### src/rtl/sensor_cond_if.sv
// Sensor conditioning bus: raw A2D samples and crank level in, smoothed
// values, cadence measurement and the PID error term out.
interface sensor_cond_if;
  logic        cur_rdy;
  logic [11:0] curr;
  logic [11:0] torque;
  logic        cadence;
  logic [11:0] avg_curr;
  logic [11:0] avg_torque;
  logic [4:0]  cadence_rate;
  logic        not_pedaling;
  logic [12:0] error;

  // Producer of samples and consumer of conditioned results.
  modport master (
    output cur_rdy, curr, torque, cadence,
    input  avg_curr, avg_torque, cadence_rate, not_pedaling, error
  );

  // The conditioning block itself.
  modport slave (
    input  cur_rdy, curr, torque, cadence,
    output avg_curr, avg_torque, cadence_rate, not_pedaling, error
  );
endinterface

### src/rtl/sensor_cond.sv
// Upstream conditioning for the PID drive loop: exponential averaging of
// current and torque, cadence rate over a fixed window, and the signed
// current error (target minus average) with a pedaling gate.
module sensor_cond #(
  parameter bit          FAST_SIM = 1'b0,
  parameter logic [11:0] TQ_MIN   = 12'd380
) (
  input  logic         clk,
  input  logic         rst,
  sensor_cond_if.slave bus
);

  localparam int WIN_W = FAST_SIM ? 12 : 24;

  logic [13:0]      acc_curr;
  logic [13:0]      acc_torque;
  logic             cadence_prev;
  logic             rise;
  logic [WIN_W-1:0] win_cnt;
  logic             win_end;
  logic [4:0]       edge_cnt;
  logic [4:0]       edge_cnt_inc;
  logic [4:0]       rate_q;
  logic             not_pedaling;
  logic [11:0]      avg_curr;
  logic [11:0]      avg_torque;
  logic [11:0]      tq_excess;
  logic [11:0]      target_curr;
  logic [12:0]      error_d;
  logic [12:0]      error_q;

  // Leaky 4-tap averagers: acc settles at 4x a constant input, so the
  // averaged value is simply the top 12 bits. 4*4095 fits in 14 bits.
  always_ff @(posedge clk or posedge rst) begin
    if (rst) begin
      acc_curr   <= '0;
      acc_torque <= '0;
    end else if (bus.cur_rdy) begin
      acc_curr   <= acc_curr - (acc_curr >> 2) + {2'b00, bus.curr};
      acc_torque <= acc_torque - (acc_torque >> 2) + {2'b00, bus.torque};
    end
  end

  assign avg_curr   = acc_curr[13:2];
  assign avg_torque = acc_torque[13:2];

  // Previous cadence level for rising-edge detection; resets low.
  always_ff @(posedge clk or posedge rst) begin
    if (rst) cadence_prev <= 1'b0;
    else     cadence_prev <= bus.cadence;
  end

  assign rise    = bus.cadence & ~cadence_prev;
  assign win_end = &win_cnt;

  // Free-running measurement window; terminal count marks the window end.
  always_ff @(posedge clk or posedge rst) begin
    if (rst) win_cnt <= '0;
    else     win_cnt <= win_cnt + 1'b1;
  end

  // Edge count including a rise on this cycle, held at 31.
  always_comb begin
    edge_cnt_inc = edge_cnt;
    if (rise && (edge_cnt != 5'd31)) edge_cnt_inc = edge_cnt + 5'd1;
  end

  // Count rises within the window; publish and restart at the window end.
  // A rise landing on the window-end cycle belongs to the closing window.
  always_ff @(posedge clk or posedge rst) begin
    if (rst) begin
      edge_cnt <= '0;
      rate_q   <= '0;
    end else if (win_end) begin
      edge_cnt <= '0;
      rate_q   <= edge_cnt_inc;
    end else begin
      edge_cnt <= edge_cnt_inc;
    end
  end

  assign not_pedaling = (rate_q < 5'd2);

  // Torque above the dead-band becomes the current target while pedaling.
  always_comb begin
    tq_excess   = 12'd0;
    target_curr = 12'd0;
    if (avg_torque > TQ_MIN) tq_excess = avg_torque - TQ_MIN;
    if (!not_pedaling) target_curr = tq_excess;
    error_d = {1'b0, target_curr} - {1'b0, avg_curr};
  end

  // Error is re-registered every cycle so pedaling changes reach the PID
  // stage without waiting for the next sample strobe.
  always_ff @(posedge clk or posedge rst) begin
    if (rst) error_q <= '0;
    else     error_q <= error_d;
  end

  assign bus.avg_curr     = avg_curr;
  assign bus.avg_torque   = avg_torque;
  assign bus.cadence_rate = rate_q;
  assign bus.not_pedaling = not_pedaling;
  assign bus.error        = error_q;

endmodule

### src/flat_wrapper.sv
// flat-port wrapper written by rule: the top's interface ports become plain ports
module sensor_cond_flat 
#(
  parameter bit          FAST_SIM = 1'b0,
  parameter logic [11:0] TQ_MIN   = 12'd380
)
  (clk, rst, bus_cur_rdy, bus_curr, bus_torque, bus_cadence, bus_avg_curr, bus_avg_torque, bus_cadence_rate, bus_not_pedaling, bus_error);
  sensor_cond_if bus_i ();
  input  logic clk;
  input  logic rst;
  input wire logic [$bits(bus_i.cur_rdy)-1:0] bus_cur_rdy;
  input wire logic [$bits(bus_i.curr)-1:0] bus_curr;
  input wire logic [$bits(bus_i.torque)-1:0] bus_torque;
  input wire logic [$bits(bus_i.cadence)-1:0] bus_cadence;
  output wire logic [$bits(bus_i.avg_curr)-1:0] bus_avg_curr;
  output wire logic [$bits(bus_i.avg_torque)-1:0] bus_avg_torque;
  output wire logic [$bits(bus_i.cadence_rate)-1:0] bus_cadence_rate;
  output wire logic [$bits(bus_i.not_pedaling)-1:0] bus_not_pedaling;
  output wire logic [$bits(bus_i.error)-1:0] bus_error;
  assign bus_i.cur_rdy = bus_cur_rdy;
  assign bus_i.curr = bus_curr;
  assign bus_i.torque = bus_torque;
  assign bus_i.cadence = bus_cadence;
  assign bus_avg_curr = bus_i.avg_curr;
  assign bus_avg_torque = bus_i.avg_torque;
  assign bus_cadence_rate = bus_i.cadence_rate;
  assign bus_not_pedaling = bus_i.not_pedaling;
  assign bus_error = bus_i.error;
  sensor_cond #(.FAST_SIM(FAST_SIM), .TQ_MIN(TQ_MIN)) u_core (.clk(clk), .rst(rst), .bus(bus_i));
endmodule
### config.mk
export PLATFORM = asap7
export DESIGN_NAME = sensor_cond_flat
export DESIGN_NICKNAME = d
export VERILOG_FILES = /design/src/rtl/sensor_cond_if.sv /design/src/rtl/sensor_cond.sv /design/src/flat_wrapper.sv
export SDC_FILE = /design/constraint.sdc
export NUM_CORES = 1
export LEC_CHECK = 0
export ABC_CLOCK_PERIOD_IN_PS = 560
export BUFFER_PORTS_ARGS = -buffer_cell BUFx2_ASAP7_75t_R
export CORE_UTILIZATION = 55
export CORNER = TC
export CTS_BUF_LIST = BUFx16f_ASAP7_75t_R
export CTS_CLUSTER_DIAMETER = 40
export DETAILED_ROUTE_END_ITERATION = 10
export PLACE_DENSITY_LB_ADDON = 0.25
export SLEW_MARGIN = 30
export SYNTH_ARGS = -nofsm -noshare
export SYNTH_HDL_FRONTEND = slang
export SYNTH_SLANG_ARGS = --single-unit
export TNS_END_PERCENT = 20
### constraint.sdc
# times in ps, capacitances in fF
create_clock -name clk -period 560 [get_ports clk]
set_input_delay 140 -clock clk [delete_from_list [all_inputs] [get_ports clk]]
set_output_delay 140 -clock clk [all_outputs]
set_load 2 [all_outputs]
After elaboration in Yosys (flattened, before gate mapping)
Index checks and enable logic that the tools add are counted.

storage, ports and cells
  register bits = 76
  output and inout bits = 43
  word-level logic and storage cells = 26

operators by class
  $add $sub $neg = 8
  $lt $le $gt $ge = 2
  eq/ne operators = 1
  multiplexer cells = 4
  bitwise operators = 2
  reduce and logical (&&, ||, !) cells = 2

operators by type and width
  kind                                                                              count
  14-bit by 12-bit adder with 14-bit output                                         2
  14-bit by 12-bit subtractor with 14-bit output                                    2
  24-bit by 1-bit adder with 24-bit output, second input constant                   1
  12-bit 2-to-1 mux                                                                 2
  24-bit AND reduction                                                              1
  12-bit by 12-bit subtractor with 13-bit output                                    1
  12-bit by 9-bit greater-than comparator with 1-bit output, second input constant  1
  12-bit by 9-bit subtractor with 12-bit output, second input constant              1
  5-bit 2-to-1 mux                                                                  2
  5-bit by 1-bit adder with 5-bit output, second input constant                     1
  5-bit by 2-bit less-than comparator with 1-bit output, second input constant      1
  5-bit inequality test, second input constant                                      1
  1-bit AND                                                                         1
  1-bit logical AND                                                                 1
  1-bit inverter                                                                    1

Logic depth before layout (Yosys ltp)
Gate-level depths: netlist of the first run.

  depth in word-level cells = 5
  depth in mapped cells = 15

Worst setup path before layout of the first run
OpenSTA, ideal clock, no wires.

  kind = input to register
  from = input bus_curr[1]
  to = register u_core.acc_curr[12]
  arrival time = 545.9 ps
  required time = 535.8 ps
  setup slack = -10.1 ps
  stages on the path = 14
  cell sequence = INVx1 > FAx1 > FAx1 > INVx1 > FAx1 > INVx1 > FAx1 > MAJx2 > AO221x1 > AO31x2 > MAJx2 > OA21x2 > AO21x1 > AND5x1

on the way
  longest elaborated chain between the ends = 1

RTL lines
  element                                    line                text
  from (decl)                                flat_wrapper.sv:12  input wire logic [$bits(bus_i.curr)-1:0] bus_curr;
  14-bit by 12-bit adder with 14-bit output  sensor_cond.sv:39   acc_curr <= acc_curr - (acc_curr >> 2) + {2'b00, bus.curr};
  to (signal assigned)                       sensor_cond.sv:39
  to (decl)                                  sensor_cond.sv:15   logic [13:0] acc_curr;

Every way passes these cells.
A chain may end at the register's enable or synchronous reset.

Final worst setup path of the first run
Same ends and word-level chain as after synthesis.

==> results.sh, run 1 <==
export IMPL_crit_slowest_cell="FAx1"
export IMPL_maxCapViolations=0
export IMPL_maxSlewViolCount=0
export IMPL_avgRoutedWirePerCell_um=1.79
export IMPL_grt_pass1_vias=5988
export IMPL_clock_skew_ps=4.12
export IMPL_final_cells=898
export IMPL_p_per_area_mw_per_mm2=17100
export IMPL_worst_path_largest_cell_delay_ps=59
export IMPL_drc=0
export IMPL_final_cell_mix="82 x INVx1, 76 x DFFASRHQNx1, 76 x TIEHIx1"
export IMPL_die_area_um2=218
export IMPL_leakage_nw=72.9
export IMPL_path_class="primary input to flip-flop"
export IMPL_cp_required_ps=586
export IMPL_hold_path_class="flip-flop to flip-flop"
export IMPL_gr_total_overflow=0
export IMPL_place_area_um2=100
export IMPL_fin_nets=857
export IMPL_rsz0062_at_grt="false"
export IMPL_setup_viol=0
export IMPL_max_slew_margin_rel_pct=41.5
export IMPL_clk_pin_slew_ps=11
export IMPL_coreArea_um2=162
export IMPL_cp_buffers_inverters=4
export IMPL_crit_top_cell="FAx1"
export IMPL_synth_xor_area_share_pct=14.5
export IMPL_wl_m3_um=870
export IMPL_ctsHoldBuffers=0
export IMPL_synth_compound_area_share_pct=17.5
export IMPL_fmaxAchievable_mhz=1850
export IMPL_dp_hpwl_um=1280
export IMPL_n_antenna_cell=0
export IMPL_hold_viol=0
export IMPL_io_buffers=70
export IMPL_wl_m4_um=132
export IMPL_cpLargestDelayFamily="adder cells"
export IMPL_place_ws_ps=-31.0
export IMPL_drive_gt1_share_pct=40.4
export IMPL_ys_seq_area_share_pct=32.1
export IMPL_dp_cells=881
export IMPL_cp_cell_sequence="BUFx2, INVx1, FAx1, FAx1, INVx1, FAx1, INVx1, FAx1, MAJx2, AO221x1, AO31x2, MAJx2, OA21x2, AO21x1, AND5x1"
export IMPL_drt_wl_total_um=1610
export IMPL_via_per_inst=6.76
export IMPL_syn_inst=659
export IMPL_final_area_um2=104
export IMPL_fin_ws_ps=20.0
export IMPL_cts_tree="done"
export IMPL_cp_arrival_ps=566
export IMPL_dieHeight_um=14.8
export IMPL_max_vdd_ir_drop_mv=4.79
export IMPL_ctsHtreeMaxLevel=3
export IMPL_syn2layout_area_growth_pct=15.9
export IMPL_antenna_left=0
export IMPL_grt_pass1_wl_um=2690
export IMPL_drt_iter0_markers=128
export IMPL_ys_seq_elements=76
export IMPL_final_common_cell="INVx1"
export IMPL_syn_area_um2=89.8
export IMPL_io_pins=71
export IMPL_cts_setup_buffers=0
export IMPL_routed_via_count=6074
export IMPL_cp_end_kind="flip-flop"
export IMPL_cts_repair_resized=0
export IMPL_worst_pin_slew_ps=187
export IMPL_syn_avg_cell_area_um2=0.136
export IMPL_grt_max_degree=77
export IMPL_yosysWarnings=1
export IMPL_period_needed_ps=540
export IMPL_gp_congestion=0.592
export IMPL_clockBufferDepth=2
export IMPL_fin_hold_ws_ps=61.2
export IMPL_die_w_um=14.8
export IMPL_cts_root_buffer="BUFx16f"
export IMPL_tns_ps=0
export IMPL_track_usage_pct=9.55
export IMPL_synthFlopType="DFFASRHQNx1"
export IMPL_cts_buffers=9
export IMPL_post_route_util_pct=64.4
export IMPL_setup_worst_path_start_class="primary input"
export IMPL_synthAdderAreaFrac_pct=8.49
export IMPL_cp_max_fo=2
export IMPL_synth_comb_area_leader="simple AND/OR/NAND/NOR gates"
export IMPL_wl_m2_um=548
export IMPL_initial_utilization_pct=55.5
export IMPL_power_mw=1.78
export IMPL_clock_latency_ps=48
export IMPL_yosysUniqueCellTypes=35
export IMPL_cts_sinks=76
export IMPL_dr_pass1_iters=4
export IMPL_synth_async_sr_flop_share_pct=100
export IMPL_rows=47
export IMPL_synthSimpleGateAreaFrac_pct=19.6
export IMPL_min_period_over_period_pct=96.4
export IMPL_outcome="completed"
## final cells by class
class | count | area [µm²]
clock buffers | 9 | 2.89
clock inverters | 6 | 0.408
fillers | 828 | 57.6
inverters | 82 | 3.60
multi-input cells | 453 | 53.9
flip-flops and latches | 76 | 28.8
well taps | 94 | 2.74
tie cells | 76 | 3.32
repair buffers | 102 | 8.37
## cells in the mapped netlist (6+ instances only)
master       instances  area (µm²)
AND2x2              42        3.67
AND3x1              12        1.05
AND4x1               6       0.612
AO21x1              43        3.76
AO221x1              6       0.875
AOI21x1              8       0.933
BUFx2               47        3.43
DFFASRHQNx1         76        28.8
FAx1                29        5.92
INVx1               82        3.59
MAJx2               13        1.71
NAND2x1             31        2.71
NOR2x1              24        2.10
OA211x2             12        1.40
OA21x2              26        2.65
OAI21x1             20        2.33
OR2x2               25        2.19
OR3x1               30        2.62
OR4x1                8       0.816
OR5x1                8       0.933
XNOR2x2             53        8.50
XOR2x2              28        4.49
## where the power goes
part | switching [mW] | internal, mW
clock | 0.0697 | 0.113
sequential | 0.0466 | 0.215
combinational | 0.603 | 0.727
total | 0.719 | 1.06
## state kept, by name, summed over array words and instances, names as in the netlist
name                     flops
u_core.cadence_prev          1
u_core.acc_curr             14
u_core.bus.cadence_rate      5
u_core.edge_cnt              5
u_core.win_cnt              24
u_core.acc_torque           14
u_core.bus.error            13
## worst paths after layout
| path | cells after the start | slack, ps | end | from |
|---|---|---|---|---|
| setup / recovery | 15 | 20 | u_core.acc_curr[12] | bus_curr[1] |
| hold / removal | 0 | 61 | u_core.win_cnt[0] | u_core.win_cnt[0] |
| setup reg to reg | 13 | 35 | u_core.acc_torque[12] | u_core.acc_torque[4] |
| hold reg to reg | 0 | 61 | u_core.win_cnt[0] | u_core.win_cnt[0] |
| max in group asynchronous | 4 | 370 | u_core.acc_torque[8] | rst |
| min in group asynchronous | 3 | 121 | u_core.win_cnt[13] | rst |
## logic make-up after synthesis
| group | after synthesis |
|---|---|
| simple gates | 192 |
| fa+ha+maj | 42 |
| buf+inv | 129 |
| flops | 76 |
| compound gates | 138 |
| xor+xnor | 81 |
| other cells | 1 |
## routing by layer
layer  global-route usage [%]  vias to the layer above  part of all wire [%]
M1                          -                     2306                     -
M3                       20.7                      333                    54
M6                          0                        0                     0
M4                       1.88                       57                   8.2
M2                       20.7                     3376                    34
M5                       3.11                        2                   3.3
M7                          0                        -                     0
Note: power is estimated with default switching activity, not from simulation.
==> inputs of run 2 (changes only) <==
--- a/config.mk
+++ b/config.mk
@@ -12,7 +12,9 @@
 export CTS_BUF_LIST = BUFx16f_ASAP7_75t_R
 export CTS_CLUSTER_DIAMETER = 40
 export DETAILED_ROUTE_END_ITERATION = 10
+export MAX_ROUTING_LAYER = M5
 export PLACE_DENSITY_LB_ADDON = 0.25
+export RECOVER_POWER = 50
 export SLEW_MARGIN = 30
 export SYNTH_ARGS = -nofsm -noshare
 export SYNTH_HDL_FRONTEND = slang
==> run 2 against run 1 <==
  * Sequential cell count stayed put
  * Clock power about the same
  * Die area unchanged
  * Sequential share of layout area is 0.13 points higher
  * Register-to-register slack gained 2 ps
  * Utilization shrank 0.31 points
  * Worst setup slack gained 0.17 ps
  * Final cell count grew 0.11%
  * Critical path type unchanged
  * Critical endpoint unchanged
  * Largest cell class unchanged
  * Largest power group unchanged
==> results.sh, run 2 (synthesis results as in run 1) <==
export IMPL_grt_pass1_wl_um=2690
export IMPL_initial_utilization_pct=55.5
export IMPL_clock_latency_ps=48
export IMPL_cts_sinks=76
export IMPL_final_cells=899
export IMPL_track_usage_pct=12.4
export IMPL_cp_arrival_ps=565
export IMPL_p_seq_share_pct=14.7
export IMPL_final_common_cell="INVx1"
export IMPL_leakage_nw=72.0
export IMPL_power_internal_mw=1.05
export IMPL_ff2ff_path_depth=13
export IMPL_clockBufferDepth=2
export IMPL_crit_reg2reg_launch="u_core.acc_torque[4]"
export IMPL_cts_tree="done"
export IMPL_r2r_end="u_core.acc_torque[12]"
export IMPL_dp_hpwl_um=1270
export IMPL_fmaxAchievable_mhz=1850
export IMPL_die_area_um2=218
export IMPL_clk_pin_slew_ps=11
export IMPL_power_switching_mw=0.716
export IMPL_n_antenna_cell=0
export IMPL_r2r_setup_slack_ps=37
export IMPL_routed_via_count=6087
export IMPL_ctsHoldBuffers=0
export IMPL_final_cell_mix="83 x INVx1, 76 x DFFASRHQNx1, 76 x TIEHIx1"
export IMPL_syn2layout_area_growth_pct=15.3
export IMPL_clock_skew_ps=3.69
export IMPL_drive_gt1_share_pct=40.4
export IMPL_coreArea_um2=162
export IMPL_drc=0
export IMPL_antenna_left=0
export IMPL_ctsHtreeMaxLevel=3
export IMPL_maxSlewViolCount=0
export IMPL_setup_viol=0
export IMPL_gp_congestion=0.662
export IMPL_p_per_area_mw_per_mm2=17100
export IMPL_holdPathStages=1
export IMPL_cts_repair_resized=0
export IMPL_rows=47
export IMPL_combPwrFrac_pct=74.9
export IMPL_worst_pin_slew_ps=193
export IMPL_avgRoutedWirePerCell_um=1.77
export IMPL_swShare_pct=40.4
export IMPL_fin_hold_ws_ps=62.4
export IMPL_whs_endpoint="u_core.acc_curr[1]"
export IMPL_outcome="completed"
export IMPL_fin_nets=857
export IMPL_io_pins=71
export IMPL_hold_viol=0
export IMPL_min_period_over_period_pct=96.4
export IMPL_largestRegisters="u_core.win_cnt x24, u_core.acc_curr x14, u_core.acc_torque x14"
export IMPL_dieHeight_um=14.8
export IMPL_drt_wl_total_um=1590
export IMPL_drt_iter0_markers=100
export IMPL_largest_register="u_core.win_cnt"
export IMPL_dr_pass1_iters=4
export IMPL_rsz0062_at_grt="false"
export IMPL_setup_worst_path_start_class="primary input"
export IMPL_max_slew_margin_rel_pct=39.8
export IMPL_post_route_util_pct=64.0
export IMPL_cp_required_ps=585
export IMPL_cts_root_buffer="BUFx16f"
export IMPL_dp_cells=881
export IMPL_io_buffers=70
export IMPL_cp_end_kind="flip-flop"
export IMPL_min_from="u_core.acc_curr[1]"
export IMPL_maxCapViolations=0
export IMPL_grt_pass1_vias=5992
export IMPL_power_mw=1.77
export IMPL_cts_buffers=9
export IMPL_path_class="primary input to flip-flop"
export IMPL_gr_total_overflow=0
export IMPL_via_per_inst=6.77
export IMPL_period_needed_ps=540
export IMPL_grt_max_degree=77
export IMPL_hold_path_class="flip-flop to flip-flop"
export IMPL_cp_max_fo=2
export IMPL_die_w_um=14.8
export IMPL_clkPwrFrac_pct=10.3
export IMPL_max_vdd_ir_drop_mv=4.49
export IMPL_largest_register_ffs=24
export IMPL_cts_setup_buffers=0
## run 2: changes by cell type in the layout (fill, tap and decap cells not counted)
cell	delta
INVx2	+1
BUFx3	-2
BUFx2	+4
INVx3	-1
BUFx16f	-2
INVx1	+1
## run 2: power by group through the flow
stage	sequential [mW]	clock, mW	combinational [mW]
finish	0.261	0.183	1.33
global route	0.265	0.190	1.39
CTS	0.261	0.185	1.33
detailed placement	0.264	0	1.32
global placement	0.263	0	1.31
floorplan	0.267	0	1.16
## run 2: worst max-delay path by stage
stage                            from                   to  slack (ps)  cells after the start
after floorplan           bus_curr[1]  u_core.acc_curr[12]           2                     14
final                     bus_curr[1]  u_core.acc_curr[12]          20                     15
after global routing      bus_curr[1]  u_core.acc_curr[12]           8                     15
after global placement    bus_curr[1]  u_core.acc_curr[12]         -23                     15
after CTS                 bus_curr[1]  u_core.acc_curr[12]          20                     15
after detailed placement  bus_curr[1]  u_core.acc_curr[12]         -31                     15
## run 2: metal layers
| layer | wire [µm] | global-route usage (%) | vias to the layer above | share of wire [%] |
|---|---|---|---|---|
| M1 | - | - | 2306 | - |
| M2 | 550 | 21.0 | 3374 | 35 |
| M6 | 0 | - | 0 | 0 |
| M4 | 138 | 1.83 | 55 | 8.7 |
| M5 | 52 | 2.84 | 0 | 3.3 |
| M7 | 0 | - | - | 0 |
| M3 | 851 | 20.6 | 352 | 53 |
## run 2: area by class of cell
cell class | instances | area (µm²)
fill | 859 | 58.1
multi-input combinational | 453 | 53.9
clock buffer | 9 | 2.89
sequential | 76 | 28.8
timing repair buffer | 102 | 7.84
clock inverter | 7 | 0.437
tie | 76 | 3.32
tap | 94 | 2.74
inverter | 82 | 3.60
## run 2: through the flow
stage,setup TNS (ps),setup WS [ps],cell area (µm²)
CTS,0,20.3,103
global placement,-67.5,-22.7,100
finish,0,20.1,104
detailed placement,-120,-30.9,100
floorplan,0,2.37,93.1
global route,0,8.18,104
## run 2: worst max-delay path: stages
cell,delay [ps]
BUFx2,15
INVx1,14
FAx1,59
FAx1,32
INVx1,19
FAx1,23
INVx1,23
FAx1,35
MAJx2,40
AO221x1,32
AO31x2,27
MAJx2,26
OA21x2,25
AO21x1,16
AND5x1,37
==> inputs of run 3 (changes only) <==
--- a/config.mk
+++ b/config.mk
@@ -6,15 +6,15 @@
 export NUM_CORES = 1
 export LEC_CHECK = 0
 export ABC_CLOCK_PERIOD_IN_PS = 560
-export BUFFER_PORTS_ARGS = -buffer_cell BUFx2_ASAP7_75t_R
-export CORE_UTILIZATION = 55
+export CORE_UTILIZATION = 58
 export CORNER = TC
 export CTS_BUF_LIST = BUFx16f_ASAP7_75t_R
 export CTS_CLUSTER_DIAMETER = 40
 export DETAILED_ROUTE_END_ITERATION = 10
-export MAX_ROUTING_LAYER = M5
+export DONT_BUFFER_PORTS = 1
 export PLACE_DENSITY_LB_ADDON = 0.25
 export RECOVER_POWER = 50
+export REMOVE_ABC_BUFFERS = 1
 export SLEW_MARGIN = 30
 export SYNTH_ARGS = -nofsm -noshare
 export SYNTH_HDL_FRONTEND = slang
==> run 3 against run 2 <==
  * Critical path depth is 1 lower
  * Register-to-register slack worse by 13 ps
  * Utilization is 1.9 points higher
  * Worst setup slack worse by 2.1 ps
  * First-iteration DRC count is 28% higher
  * Hold slack worse by 1.0 ps
  * Total power is 2.2% lower
  * Non-clock buffer count is 73 lower
  * Final cell count is 8.6% lower
  * Critical path type unchanged
  * Critical endpoint unchanged
  * Largest cell class unchanged
  * Largest power group unchanged
==> results.sh, run 3 (synthesis results as in run 1) <==
export IMPL_cts_buffers=9
export IMPL_r2r_setup_slack_ps=24
export IMPL_power_mw=1.73
export IMPL_min_from="u_core.win_cnt[0]"
export IMPL_power_internal_mw=1.02
export IMPL_syn2layout_area_growth_pct=10.3
export IMPL_clock_latency_ps=49
export IMPL_cp_arrival_ps=568
export IMPL_cts_tree="done"
export IMPL_io_buffers=0
export IMPL_crit_slowest_cell="FAx1"
export IMPL_setup_viol=0
export IMPL_grt_pass1_wl_um=2580
export IMPL_n_antenna_cell=0
export IMPL_gp_congestion=0.576
export IMPL_rsz0062_at_grt="false"
export IMPL_max_slew_margin_rel_pct=37.4
export IMPL_clockBufferDepth=2
export IMPL_swShare_pct=41.2
export IMPL_path_class="primary input to flip-flop"
export IMPL_ctsHtreeMaxLevel=3
export IMPL_drt_wl_total_um=1560
export IMPL_dieHeight_um=14.4
export IMPL_ff2ff_path_depth=14
export IMPL_p_seq_share_pct=15.3
export IMPL_outcome="completed"
export IMPL_largest_register="u_core.win_cnt"
export IMPL_worst_pin_slew_ps=200
export IMPL_cts_root_buffer="BUFx16f"
export IMPL_maxSlewViolCount=0
export IMPL_cp_cell_sequence="INVx1, FAx1, FAx1, INVx1, FAx1, INVx1, FAx1, MAJx2, AO221x1, AO31x2, MAJx2, OA21x2, AO21x1, AND5x1"
export IMPL_grt_pass1_vias=5478
export IMPL_largest_register_ffs=24
export IMPL_routed_via_count=5834
export IMPL_track_usage_pct=9.37
export IMPL_crit_top_cell="FAx1"
export IMPL_cp_required_ps=586
export IMPL_hold_viol=0
export IMPL_dp_hpwl_um=1230
export IMPL_final_cell_mix="82 x INVx1, 76 x DFFASRHQNx1, 76 x TIEHIx1"
export IMPL_coreArea_um2=150
export IMPL_io_pins=71
export IMPL_final_common_cell="INVx1"
export IMPL_via_per_inst=7.10
export IMPL_cts_sinks=76
export IMPL_leakage_nw=66.9
export IMPL_avgRoutedWirePerCell_um=1.90
export IMPL_initial_utilization_pct=59.8
export IMPL_whs_endpoint="u_core.win_cnt[0]"
export IMPL_hold_path_class="flip-flop to flip-flop"
export IMPL_setup_worst_path_start_class="primary input"
export IMPL_crit_reg2reg_launch="u_core.acc_curr[3]"
export IMPL_holdPathStages=0
export IMPL_cts_setup_buffers=0
export IMPL_dr_pass1_iters=4
export IMPL_dp_cells=804
export IMPL_antenna_left=0
export IMPL_largestRegisters="u_core.win_cnt x24, u_core.acc_curr x14, u_core.acc_torque x14"
export IMPL_fin_nets=784
export IMPL_cp_end_kind="flip-flop"
export IMPL_gr_total_overflow=0
export IMPL_combPwrFrac_pct=73.0
export IMPL_cp_max_fo=2
export IMPL_worst_path_largest_cell_delay_ps=67
export IMPL_power_switching_mw=0.713
export IMPL_die_w_um=14.4
export IMPL_p_per_area_mw_per_mm2=17500
export IMPL_r2r_end="u_core.acc_curr[12]"
export IMPL_final_cells=822
export IMPL_grt_max_degree=48
export IMPL_drt_iter0_markers=128
export IMPL_clk_pin_slew_ps=13
export IMPL_period_needed_ps=542
export IMPL_clkPwrFrac_pct=11.6
export IMPL_max_vdd_ir_drop_mv=3.88
export IMPL_drc=0
export IMPL_drive_gt1_share_pct=34.6
export IMPL_fmaxAchievable_mhz=1840
export IMPL_ctsHoldBuffers=0
export IMPL_min_period_over_period_pct=96.8
export IMPL_maxCapViolations=0
export IMPL_die_area_um2=209
export IMPL_rows=45
export IMPL_clock_skew_ps=4.54
export IMPL_cts_repair_resized=0
==> run 3: changes by cell type in the layout (fill, tap and decap cells not counted), sizes merged <==
cell / previous run / this run
BUF: 111 / 38
INV: 89 / 86
CKINVDC: 0 / 3
==> run 3: layout make-up <==
class | instances | area [µm²]
Tie cell | 76 | 3.32
Multi-Input combinational cell | 453 | 53.9
Timing Repair Buffer | 29 | 2.49
Clock buffer | 9 | 2.89
Clock inverter | 7 | 1.43
Inverter | 82 | 3.59
Fill cell | 764 | 51.2
Tap cell | 90 | 2.62
Sequential cell | 76 | 28.8
==> run 3: layer usage <==
| layer | wire length (µm) | part of all wire, % | track usage (%) |
|---|---|---|---|
| M2 | 535 | 34 | 20.2 |
| M3 | 817 | 52 | 20.2 |
| M4 | 162 | 10 | 2.83 |
| M5 | 47 | 3.0 | 2.38 |
| M6 | 0 | 0 | 0 |
| M7 | 0 | 0 | 0 |
==> run 3: power groups by stage <==
stage	sequential (mW)	combinational, mW	clock (mW)
final	0.266	1.26	0.202
after global placement	0.268	1.24	0
after CTS	0.266	1.27	0.204
after floorplan	0.289	1.09	0
after global routing	0.270	1.32	0.210
after detailed placement	0.269	1.26	0
==> run 3: metrics by stage <==
step	utilization, %	hold WS (ps)	setup WS [ps]	setup TNS, ps	cell area, µm²
2_1_floorplan	-	55.2	-10.9	-15.4	89.7
3_3_place_gp	63.0	57.0	-24.5	-47.2	94.7
3_5_place_dp	63.0	57.9	-32.2	-76.8	94.7
4_1_cts	65.9	61.7	18.7	0	99.0
5_1_grt	65.9	62.0	0.190	0	99.1
6_report	65.9	61.4	18.0	0	99.1
==> run 3: worst max path at each step <==
stage	from	to	slack, ps	depth (start not counted)
2_1_floorplan	bus_curr[1]	u_core.acc_curr[12]	-11	14
3_3_place_gp	bus_curr[1]	u_core.acc_curr[12]	-24	14
3_5_place_dp	bus_curr[1]	u_core.acc_curr[12]	-32	14
4_1_cts	bus_curr[1]	u_core.acc_curr[12]	19	14
5_1_grt	u_core.acc_torque[4]	u_core.acc_torque[12]	0.2	13
6_report	bus_curr[1]	u_core.acc_curr[12]	18	14
==> run 3: critical path, delay by kind of cell <==
family / cells / cell delay [ps]
fa+ha+maj: 6 / 235
compound gates: 4 / 100
simple gates: 1 / 38
buf+inv: 3 / 54
